<file path="src/rtl/piso_pkg.sv">
// Shared definitions for the parallel-in serial-out transmitter.
// Frame length depends on the PISO_PARITY_EN build macro.
package piso_pkg;

   localparam logic ST_IDLE  = 1'b0;
   localparam logic ST_SHIFT = 1'b1;

   typedef enum logic {
      S_IDLE  = ST_IDLE,
      S_SHIFT = ST_SHIFT
   } state_t;

   // Bits per frame: data bits, plus one trailing even-parity bit when enabled.
   function automatic int FRAME_LEN(input int width);
`ifdef PISO_PARITY_EN
      return width + 1;
`else
      return width;
`endif
   endfunction

   // Bit counter width; sized so that WIDTH+1 always fits.
   function automatic int CNT_W(input int width);
      return $clog2(width + 2);
   endfunction

endpackage

</file>
<file path="src/rtl/piso_serializer.sv">
// Parallel-in serial-out transmitter: valid/ready word in, MSB-first bit stream out.
// Build macro PISO_PARITY_EN appends an even-parity bit after the data bits.
module piso_serializer
   import piso_pkg::*;
#(
   parameter int WIDTH = 4
) (
   input  logic             clk,
   input  logic             rst,
   input  logic             pin_valid,
   input  logic [WIDTH-1:0] pin,
   output logic             pin_ready,
   output logic             sout,
   output logic             sout_valid,
   output logic             sout_last,
   output logic             busy
);

   localparam int             CW       = CNT_W(WIDTH);
   localparam int             FRAME    = FRAME_LEN(WIDTH);
   localparam logic [CW-1:0]  CNT_LOAD = CW'(FRAME - 1);
   localparam logic [CW-1:0]  CNT_ONE  = CW'(1);

   state_t           r_state, w_state_nxt;
   logic [WIDTH-1:0] r_shreg, w_shreg_nxt;
   logic [CW-1:0]    r_cnt,   w_cnt_nxt;
   logic             r_sout,  w_sout_nxt;
   logic             r_sout_valid, w_sout_valid_nxt;
   logic             w_ready;
   logic             w_accept;
   logic             w_cnt_zero;
`ifdef PISO_PARITY_EN
   logic             r_parity, w_parity_nxt;
`endif

   assign w_cnt_zero = (r_cnt == '0);
   // Ready comes from registered state only, so it never loops back through pin_valid.
   assign w_ready    = (r_state == S_IDLE) || w_cnt_zero;
   assign w_accept   = pin_valid && w_ready;

   // NOTE: every next-state signal gets a default first so no path can infer a latch.
   always_comb begin
      w_state_nxt      = r_state;
      w_shreg_nxt      = r_shreg;
      w_cnt_nxt        = r_cnt;
      w_sout_nxt       = r_sout;
      w_sout_valid_nxt = r_sout_valid;
`ifdef PISO_PARITY_EN
      w_parity_nxt     = r_parity;
`endif

      if (r_state == S_SHIFT && !w_cnt_zero) begin
         w_shreg_nxt      = r_shreg << 1;
         w_cnt_nxt        = r_cnt - CNT_ONE;
         w_sout_nxt       = r_shreg[WIDTH-2];
`ifdef PISO_PARITY_EN
         // Counter reaching zero next cycle marks the parity slot.
         if (r_cnt == CNT_ONE) begin
            w_sout_nxt = r_parity;
         end
`endif
      end else if (w_accept) begin
         // Covers both the idle load and the zero-gap back-to-back reload.
         w_state_nxt      = S_SHIFT;
         w_shreg_nxt      = pin;
         w_cnt_nxt        = CNT_LOAD;
         w_sout_nxt       = pin[WIDTH-1];
         w_sout_valid_nxt = 1'b1;
`ifdef PISO_PARITY_EN
         w_parity_nxt     = ^pin;
`endif
      end else if (r_state == S_SHIFT) begin
         // Frame done with nothing queued; sout keeps its last bit.
         w_state_nxt      = S_IDLE;
         w_sout_valid_nxt = 1'b0;
      end
   end

   // NOTE: state updates use non-blocking assignments; reset is sampled on the clock edge.
   always_ff @(posedge clk) begin
      if (rst) begin
         r_state      <= S_IDLE;
         r_shreg      <= '0;
         r_cnt        <= '0;
         r_sout       <= 1'b0;
         r_sout_valid <= 1'b0;
`ifdef PISO_PARITY_EN
         r_parity     <= 1'b0;
`endif
      end else begin
         r_state      <= w_state_nxt;
         r_shreg      <= w_shreg_nxt;
         r_cnt        <= w_cnt_nxt;
         r_sout       <= w_sout_nxt;
         r_sout_valid <= w_sout_valid_nxt;
`ifdef PISO_PARITY_EN
         r_parity     <= w_parity_nxt;
`endif
      end
   end

   assign pin_ready  = w_ready;
   assign sout       = r_sout;
   assign sout_valid = r_sout_valid;
   assign sout_last  = r_sout_valid && w_cnt_zero;
   assign busy       = (r_state == S_SHIFT);

endmodule

</file>
<file path="config.mk">
export PLATFORM = ihp-sg13g2
export DESIGN_NAME = piso_serializer
export DESIGN_NICKNAME = d
export VERILOG_FILES = /design/src/rtl/piso_pkg.sv /design/src/rtl/piso_serializer.sv
export SDC_FILE = /design/constraint.sdc
export NUM_CORES = 1
export LEC_CHECK = 0
export ABC_AREA = 1
export BUFFER_PORTS_ARGS = -buffer_cell sg13g2_buf_2
export CORE_AREA = 20 20 83 86
export CTS_CLUSTER_SIZE = 8
export DETAILED_ROUTE_END_ITERATION = 16
export DIE_AREA = 0 0 103 106
export GPL_ROUTABILITY_DRIVEN = 0
export GPL_TIMING_DRIVEN = 1
export PLACE_DENSITY = 0.37
export SLEW_MARGIN = 20
export SYNTH_ARGS = -nofsm -noshare
export SYNTH_HDL_FRONTEND = slang
export SYNTH_SLANG_ARGS = --single-unit
</file>
<file path="constraint.sdc">
create_clock -name clk -period 1.05 [get_ports clk]
set_input_delay 0.1575 -clock clk [delete_from_list [all_inputs] [get_ports clk]]
set_output_delay 0.1575 -clock clk [all_outputs]
set_load 0.005 [all_outputs]
</file>
# Yosys cells after proc, flatten, opt, wreduce, memory -nomap -nowiden
# Cells that the tools add are included.
# totals
ff_bits,9
out_inout_bits,5
wordCells,28
# classes
n_addsub,1
n_mux,9
n_bitwise,2
reduce_logical,10
# ops
operator,count
3-bit 2-to-1 mux,4
1-bit 2-to-1 mux,5
2-bit nonzero test,2
1-bit logical AND,3
3-bit zero test,1
"3-bit by 1-bit subtractor with 3-bit output, second input constant",1
1-bit NOT,2
2-bit AND reduction,1
2-bit OR reduction,1
1-bit zero test,1
1-bit logical OR,1

# Longest topological paths before layout
# Gate-level depths: netlist (run 1).
# logic_depth
depth_word,5
ltp_mapped,8
ltp_nobuf,8

# Least setup slack after synthesis (run 1)
# OpenSTA, ideal clock, no wires.
# synth_timing
path_kind,reg-to-reg
startpoint,register r_cnt[0]
endpoint,register r_cnt[1]
arrival_time_ps,625
t_required_ps,929
slack_ps,304
path_stages_with_launch,8
path_buffers,0
period_less_slack_ps,746
cell_sequence,dfrbpq_1 > nor2_2 > nand2_2 > nand2_2 > nand2_2 > inv_4 > nand2_2 > a21oi_2
# synth_between
elab_chain_cells,4
# synth_rtl
item,line_no,text
"start, declared",piso_serializer.sv:26,"logic [CW-1:0] r_cnt, w_cnt_nxt;"
"start signal, assigned",piso_serializer.sv:93,r_cnt <= w_cnt_nxt;
3-bit zero test,piso_serializer.sv:36,assign w_cnt_zero = (r_cnt == '0);
1-bit logical OR,piso_serializer.sv:38,assign w_ready = (r_state == S_IDLE) || w_cnt_zero;
via pin_ready,piso_serializer.sv:12,"output logic pin_ready,"
1-bit logical AND,piso_serializer.sv:39,assign w_accept = pin_valid && w_ready;
2-bit nonzero test (no line),--,
# The timed path passes the listed nets, and every way through them passes these cells.
# A chain may end at the register's enable or synchronous reset.

# Worst setup path after layout (run 1)
# layout_timing
startpoint,register r_cnt[1]
endpoint,output pin_ready
# layout_between
elab_chain_cells,2
# layout_rtl
item,line_no
3-bit zero test,piso_serializer.sv:36
1-bit logical OR,piso_serializer.sv:38
"end, declared",piso_serializer.sv:12
# No other way between the ends.

==> out/metrics.yaml, run 1 <==
cts_max_path_bufs: 2
num_vias: 390
synth.largest_area_cell: "sg13g2_dfrbpq_1"
synthesis.yosys.warnings: 1
period_share: 0.893
cpMaxStageDelayCell: "sg13g2_dfrbpq_1"
synthesis_to_finish_area_growth_pct: 23.6
drt-total-wl_um: 1490
worst_hold_path_type: "in -> reg"
slowest_delay_ns: 0.21
r2r_endpoint: "r_shreg[2]$_SDFFE_PP0P_"
report.final.slew_viol_count: 0
max-cap-violations: 0
post-route-util: 0.284
num_io_pins: 12
final-setup-viol-count: 0
post-route-drc-count: 0
detail-route-antenna-nets: 0
syn_area_sq_um: 867
post-dp-hpwl_um: 1220
yosys_most_used_dff: "sg13g2_dfrbpq_1"
worstPathArrival_ns: 0.78
post_synth_main_area_contributors: "sg13g2_dfrbpq_1 (51%), sg13g2_nand2_1 (10%), sg13g2_nor2b_1 (7.3%), sg13g2_nand3_1 (6.3%), sg13g2_nand2_2 (5.0%)"
number_of_max_fanout_violations_in_the_final_report: 0
crit_path_cell_trace: "nor2_2 -> nand2_2 -> nand2_2 -> buf_4 -> buf_2"
root_buffer: "sg13g2_buf_2"
final.min_clock_period_ns: 0.938
clock.fmax_ghz: 1.07
nWellTaps: 0
htree_num_levels: 1
synth_cells: 58
cp-end-kind: "primary output"
setup_slack_of_the_worst_register_to_register_path_ns: 0.18
start_util: 0.230
chipWidth_um: 103
buffer_ports.inserted: 11
holdPathStages: 2
timing.hold.worst_endpoint: "r_cnt[1]$_SDFFE_PP0P_"
startpoint_type: "flop"
synth.distinct_cells: 16
cts_setup_buffers: 0
rr_startpoint: "r_cnt[1]$_SDFFE_PP0P_"
cts_inserted_buffers: 3
avgRoutedWirePerCell_um: 18.2
drt_pass1_iterations: 3
critPathRequiredTime_ns: 0.89
core_region_area_sq_um: 3770
rows: 16
rr_worst_depth: 9
clk_transition_reported_paths_ns: 0.06
grt_util_all_layers: 0.0218
fin_worst_skew_ns: 0.000776
worst-slew-pin-transition_ns: 0.115
grt_start_max_net_pins: 9
cts_tree: "built"
cp_max_fo: 8
final-hold-violation-count: 0
hold_buffers: 0
clock_latency_ns: 0.16
critPathMostFrequentCell: "sg13g2_nand2_2"
synth_seq_area_share: 0.508
antenna_found_initial: 0
clock_sink_count: 9
antenna_cells: 0
grt_first_pass_wirelength_um: 2510
globalRoute.totalOverflow: 0
die_height_um: 106
worst-setup-path-type: "reg -> out"
finalNetCount: 90
vias_per_instance: 4.76
setup-tns-final_ns: 0
synth.cells.most_frequent: "sg13g2_nand2_1 (12), sg13g2_dfrbpq_1 (9), sg13g2_nor2b_1 (7)"
timing.critical_path.buf_inv: 2
run_status: "finished, final reports clean"
worst_vdd_drop_uv: 2370
synthDominantCellAreaShare: 0.508
relSlewSlack: 0.954
dieArea_sq_um: 10900
drc_violation_total_after_the_first_tritonroute_iteration: 20
first_global_vias: 436
post_synth.cell_area_avg_sq_um: 15.0
postSynthRegisterBits: 9
power-per-cell-area_nw_per_um2: 671
grt_setup_unrepaired: "no"
path_delay_family: "simple AND/OR/NAND/NOR gates"
hold_start: "rst"
post_cts_resized: 0
synthMostInstantiatedCell: "sg13g2_nand2_1"
power.static_leakage_nw: 169
post_route_cells_drive_above_1_share: 0.317
## where the power goes
group | total (W) | switching [W] | internal, W
Sequential | 0.000497 | 0.0000103 | 0.000487
Clock | 0.000137 | 0.0000768 | 0.0000597
Combinational | 0.0000857 | 0.0000472 | 0.0000384
Total | 0.000719 | 0.000134 | 0.000585
## cell type report
type | instances | area [sq um]
fillers | 272 | 2700
clock inverters | 1 | 5.44
inverters | 8 | 52.6
flip-flops and latches | 9 | 441
multi-input cells | 40 | 367
repair buffers | 12 | 114
tie cells | 9 | 65.3
clock buffers | 3 | 27.2
## stage by stage
stage / area, sq um / cells / power [W] / hold slack [ns] / setup WS, ns
after global placement: 1040 / 78 / 0.000594 / 0.277 / 0.171
after global routing: 1070 / 82 / 0.000751 / 0.167 / 0.0413
after detailed placement: 1040 / 78 / 0.000592 / 0.274 / 0.186
after floorplan: 925 / 66 / 0.000556 / 0.207 / 0.304
after CTS: 1070 / 82 / 0.000728 / 0.166 / 0.0933
final: 1070 / 82 / 0.000719 / 0.171 / 0.112
## cell usage in the layout (no fill, tap or decap), types with 4 or more instances in the layout
master           synthesis  routed
sg13g2_nand2_2           4       4
sg13g2_nor2b_1           7       7
sg13g2_tiehi             1       9
sg13g2_nand2_1          12      12
sg13g2_dfrbpq_1          9       9
sg13g2_inv_1             5       6
sg13g2_nand3_1           6       6
sg13g2_buf_2             0      14
## per-layer routing
layer	part of all wire	wire length [um]	vias to the layer above	global-route usage
Metal5	0	0	-	0
Metal4	0	0	0	0
Metal3	0.47	704	0	0.0346
Metal2	0.53	790	160	0.0556
Metal1	-	-	230	-
## cell families (layout without fill, tap and decap cells)
group	count (synthesis)	after routing	synth area share
buffers and inverters	8	24	0.0607
other	1	9	0.00837
DFF	9	9	0.508
AOI/OAI and AO/OA	6	6	0.0753
and+or+nand+nor	34	34	0.347
## worst register-to-register path: cells and delay by family (launching register included)
kind | cells | stage delay, ns
DFF | 1 | 0.21
buffers and inverters | 2 | 0.15
and+or+nand+nor | 7 | 0.40
## flip-flops by register name, summed over array words and instances, names as in the netlist
| signal | count |
|---|---|
| sout_valid | 1 |
| sout | 1 |
| busy | 1 |
| r_cnt | 3 |
| r_shreg | 3 |
## how the worst max path moves through the flow
| stage | startpoint | to | slack (ns) | cells after the start |
|---|---|---|---|---|
| 6_report | r_cnt[1]$_SDFFE_PP0P_ | pin_ready | 0.11 | 5 |
| 2_1_floorplan | r_cnt[0]$_SDFFE_PP0P_ | r_cnt[1]$_SDFFE_PP0P_ | 0.30 | 7 |
| 3_5_place_dp | r_cnt[1]$_SDFFE_PP0P_ | r_shreg[2]$_SDFFE_PP0P_ | 0.19 | 9 |
| 3_3_place_gp | r_cnt[0]$_SDFFE_PP0P_ | r_shreg[1]$_SDFFE_PP0P_ | 0.17 | 9 |
| 5_1_grt | r_cnt[0]$_SDFFE_PP0P_ | pin_ready | 0.04 | 5 |
| 4_1_cts | r_cnt[1]$_SDFFE_PP0P_ | pin_ready | 0.09 | 5 |
Power figures use the tool's default switching activity.
==> run 2, diff against run 1 <==
Settings changed: RECOVER_POWER set to 100.
==> run 2 against run 1 <==
Largest power group unchanged. Maximum frequency is 1.7% lower. Clock skew hardly changed. Wire length is 1.5% lower. Sequential share of layout area is 0.85 points higher. Highest routed layer is now Metal4. Hold slack worse by 0.0024 ns.
==> out/metrics.yaml, run 2 (synthesis results as in run 1) <==
worst-slew-pin-transition_ns: 0.103
worstPathArrival_ns: 0.80
synthesis_to_finish_area_growth_pct: 21.1
detail-route-antenna-nets: 0
num_vias: 392
cts_setup_buffers: 0
antenna_cells: 0
vias_per_instance: 4.78
antenna_found_initial: 0
fin_worst_skew_ns: 0.00113
grt_util_all_layers: 0.0218
layout.cells.most_common: "sg13g2_nand2_1"
post-route-drc-count: 0
design_power_total_w: 0.000711
report.final.slew_viol_count: 0
grt_setup_unrepaired: "no"
globalRoute.totalOverflow: 0
buffer_ports.inserted: 11
core_region_area_sq_um: 3770
start_util: 0.230
die_height_um: 106
largest_registers_ranked_by_flip_flop_count: "r_cnt: 3 flops, r_shreg: 3 flops"
setup-tns-final_ns: 0
post-dp-hpwl_um: 1220
power-per-cell-area_nw_per_um2: 677
detailed_routed_wire_length_on_metal4_um: 2
post_cts_resized: 0
power.static_leakage_nw: 169
final-hold-violation-count: 0
clock_latency_ns: 0.16
post_route_cells_drive_above_1_share: 0.232
drc_violation_total_after_the_first_tritonroute_iteration: 24
post-route-util: 0.278
cts_max_path_bufs: 2
avgRoutedWirePerCell_um: 17.9
rows: 16
clock.fmax_ghz: 1.05
cts_tree: "built"
finalNetCount: 90
dieArea_sq_um: 10900
drt_pass1_iterations: 4
root_buffer: "sg13g2_buf_2"
clk_transition_reported_paths_ns: 0.06
startpoint_type: "flop"
final.min_clock_period_ns: 0.954
critPathRequiredTime_ns: 0.89
final-setup-viol-count: 0
metal3_wirelength_um: 699
grt_first_pass_wirelength_um: 2510
slowest_delay_ns: 0.21
worst_hold_path_type: "in -> reg"
period_share: 0.909
final.fill_count: 278
most_frequent_cells_in_the_layout: "sg13g2_nand2_1 (14), sg13g2_buf_2 (11), sg13g2_dfrbpq_1 (9), sg13g2_tiehi (9)"
worst_vdd_drop_uv: 4870
wirelength_metal2_um: 768
cpMaxStageDelayCell: "sg13g2_dfrbpq_1"
run_status: "finished, final reports clean"
cp_max_fo: 8
htree_num_levels: 1
grt_start_max_net_pins: 9
cp-end-kind: "primary output"
cts_inserted_buffers: 3
first_global_vias: 436
num_io_pins: 12
nWellTaps: 0
clock_sink_count: 9
max-cap-violations: 0
chipWidth_um: 103
drt-total-wl_um: 1470
relSlewSlack: 0.959
worst-setup-path-type: "reg -> out"
crit_path_cell_trace: "nor2_2 -> nand2_2 -> nand2_1 -> buf_4 -> buf_2"
number_of_max_fanout_violations_in_the_final_report: 0
hold_buffers: 0
## run 2: final timing paths
kind | end | slack, ns | cells after the start | startpoint
worst min register to register | r_cnt[2]$_SDFFE_PP0P_ | 0.29 | 2 | r_cnt[2]$_SDFFE_PP0P_
worst min-delay path | r_cnt[1]$_SDFFE_PP0P_ | 0.17 | 2 | rst
worst max register to register | r_shreg[2]$_SDFFE_PP0P_ | 0.16 | 9 | r_cnt[1]$_SDFFE_PP0P_
worst max-delay path | pin_ready | 0.1 | 5 | r_cnt[1]$_SDFFE_PP0P_
## run 2: metrics by stage
stage | instance area, sq um | setup WS [ns] | hold WS, ns | cells
after floorplan | 925 | 0.304 | 0.207 | 66
after global placement | 1040 | 0.171 | 0.277 | 78
after detailed placement | 1040 | 0.186 | 0.274 | 78
after CTS | 1070 | 0.0933 | 0.166 | 82
after global routing | 1050 | 0.0229 | 0.167 | 82
final | 1050 | 0.0960 | 0.168 | 82
## run 2: worst max-delay path: cells and delay by family (launching register included)
family / cells / cell delay [ns]
DFF: 1 / 0.21
and+or+nand+nor: 3 / 0.22
buffers and inverters: 2 / 0.20
## run 2: final cells by class
type                    count  area [sq um]  area share
flip-flops and latches      9           441       0.420
multi-input cells          40           356       0.339
repair buffers             12           109       0.104
tie cells                   9          65.3      0.0622
inverters                   8          47.2      0.0449
clock buffers               3          27.2      0.0259
clock inverters             1          5.44     0.00518
## run 2: report_power, final
group	switching [W]	total, W	internal, W
registers	0.00000961	0.000497	0.000487
clock network	0.0000749	0.000135	0.0000596
logic	0.0000448	0.0000800	0.0000352
## run 2: metal layers
metal   up-vias  GRT usage  part of all wire
Metal3        2     0.0346              0.48
Metal4        0          0            0.0014
Metal2      159     0.0556              0.52
Metal1      231          -                 -
Metal5        -          0                 0
==> run 3, diff against run 2 <==
Clock period 1.05 ns to 1.1 ns, I/O delays scaled along.
==> run 3 against run 2 <==
Core utilization fell by 0.38 points. Sequential power fell by 4.8%. Hold slack lost 0.0031 ns.
==> out/metrics.yaml, run 3 (synthesis results as in run 1) <==
max-cap-violations: 0
first_global_vias: 448
run_status: "finished, final reports clean"
globalRoute.totalOverflow: 0
grt_util_all_layers: 0.0221
holdPathStages: 2
power.static_leakage_nw: 172
report.final.slew_viol_count: 0
critPathRequiredTime_ns: 0.94
clk_transition_reported_paths_ns: 0.06
hold_start: "rst"
clock.fmax_ghz: 1.03
detail-route-antenna-nets: 0
post_cts_resized: 0
period_share: 0.884
relSlewSlack: 0.952
worst_setup_path_startpoint: "r_cnt[0]$_SDFFE_PP0P_"
num_vias: 403
vias_per_instance: 4.91
power_report.internal_total_w: 0.000553
core_region_area_sq_um: 3770
most_frequent_cells_in_the_layout: "sg13g2_nand2_1 (14), sg13g2_buf_2 (10), sg13g2_dfrbpq_1 (9), sg13g2_tiehi (9), sg13g2_inv_1 (8)"
power-per-cell-area_nw_per_um2: 660
seq_power_share: 0.692
worst_vdd_drop_uv: 4230
drt-total-wl_um: 1530
setup-tns-final_ns: 0
final-hold-violation-count: 0
clock_sink_count: 9
finalNetCount: 90
synthesis_to_finish_area_growth_pct: 19.5
htree_num_levels: 1
layout.cells.most_common: "sg13g2_nand2_1"
worst-slew-pin-transition_ns: 0.120
cts_max_path_bufs: 2
worst_hold_path_type: "in -> reg"
root_buffer: "sg13g2_buf_2"
setup_slack_of_the_worst_register_to_register_path_ns: 0.18
cp-end-kind: "primary output"
avgRoutedWirePerCell_um: 18.7
cts_tree: "built"
rr_worst_depth: 9
nWellTaps: 0
chipWidth_um: 103
rr_startpoint: "r_cnt[0]$_SDFFE_PP0P_"
number_of_max_fanout_violations_in_the_final_report: 0
cts_setup_buffers: 0
largest_registers_ranked_by_flip_flop_count: "r_cnt: 3 flops, r_shreg: 3 flops"
antenna_cells: 0
grt_first_pass_wirelength_um: 2530
power_switching_share: 0.192
r2r_endpoint: "r_shreg[2]$_SDFFE_PP0P_"
worst-setup-path-type: "reg -> out"
final-setup-viol-count: 0
p_sw_w: 0.000131
buffer_ports.inserted: 11
hold_buffers: 0
final.min_clock_period_ns: 0.972
num_io_pins: 12
clock_latency_ns: 0.16
die_height_um: 106
post_route_cells_drive_above_1_share: 0.195
rows: 16
grt_start_max_net_pins: 9
dieArea_sq_um: 10900
power.clock.fraction: 0.200
post-route-drc-count: 0
grt_setup_unrepaired: "no"
antenna_found_initial: 0
worstPathArrival_ns: 0.81
cp_max_fo: 8
combPwrFrac: 0.108
drc_violation_total_after_the_first_tritonroute_iteration: 13
cts_inserted_buffers: 3
fin_worst_skew_ns: 0.00257
post-dp-hpwl_um: 1260
start_util: 0.230
post-route-util: 0.275
timing.hold.worst_endpoint: "r_cnt[1]$_SDFFE_PP0P_"
startpoint_type: "flop"
drt_pass1_iterations: 3
[run 3: worst max path at each step]
stage,endpoint,slack [ns],cells past startpoint
finish,pin_ready,0.13,5
floorplan,r_cnt[1]$_SDFFE_PP0P_,0.35,7
detailed placement,r_shreg[2]$_SDFFE_PP0P_,0.23,7
global route,pin_ready,0.04,5
CTS,pin_ready,0.12,5
global placement,r_shreg[2]$_SDFFE_PP0P_,0.21,7
[run 3: power by group through the flow]
stage	Clock (W)	Combinational, W	Sequential [W]
after detailed placement	0	0.0000820	0.000482
after floorplan	0	0.0000508	0.000480
after global routing	0.000153	0.0000855	0.000475
final	0.000137	0.0000742	0.000473
after CTS	0.000141	0.0000824	0.000474
after global placement	0	0.0000833	0.000482
[run 3: critical path, cell delays in order, from the launching register on]
cell	delay, ns
sg13g2_dfrbpq_1	0.21
sg13g2_nor2_2	0.08
sg13g2_nand2_2	0.08
sg13g2_nand2_1	0.07
sg13g2_buf_2	0.12
sg13g2_buf_1	0.09
[run 3: layer usage]
layer	global-route usage	share of wire	vias to the layer above	wire, um
Metal5	0	0	-	0
Metal2	0.0483	0.51	174	775
Metal4	0	0	0	0
Metal3	0.0408	0.49	0	757
Metal1	-	-	229	-
[run 3: final cells by class]
class	instances	area [sq um]
inverter	8	45.4
timing repair buffer	12	99.8
clock inverter	1	5.44
clock buffer	3	27.2
tie	9	65.3
fill	272	2740
multi-input combinational	40	352
sequential	9	441
[run 3: through the flow]
step	hold slack, ns	total power (W)	instance area, sq um	worst slack (ns)	std cells
2_1_floorplan	0.215	0.000530	925	0.354	66
3_3_place_gp	0.278	0.000565	1030	0.213	78
3_5_place_dp	0.275	0.000564	1030	0.228	78
4_1_cts	0.170	0.000697	1070	0.116	82
5_1_grt	0.166	0.000713	1040	0.0429	82
6_report	0.165	0.000684	1040	0.128	82
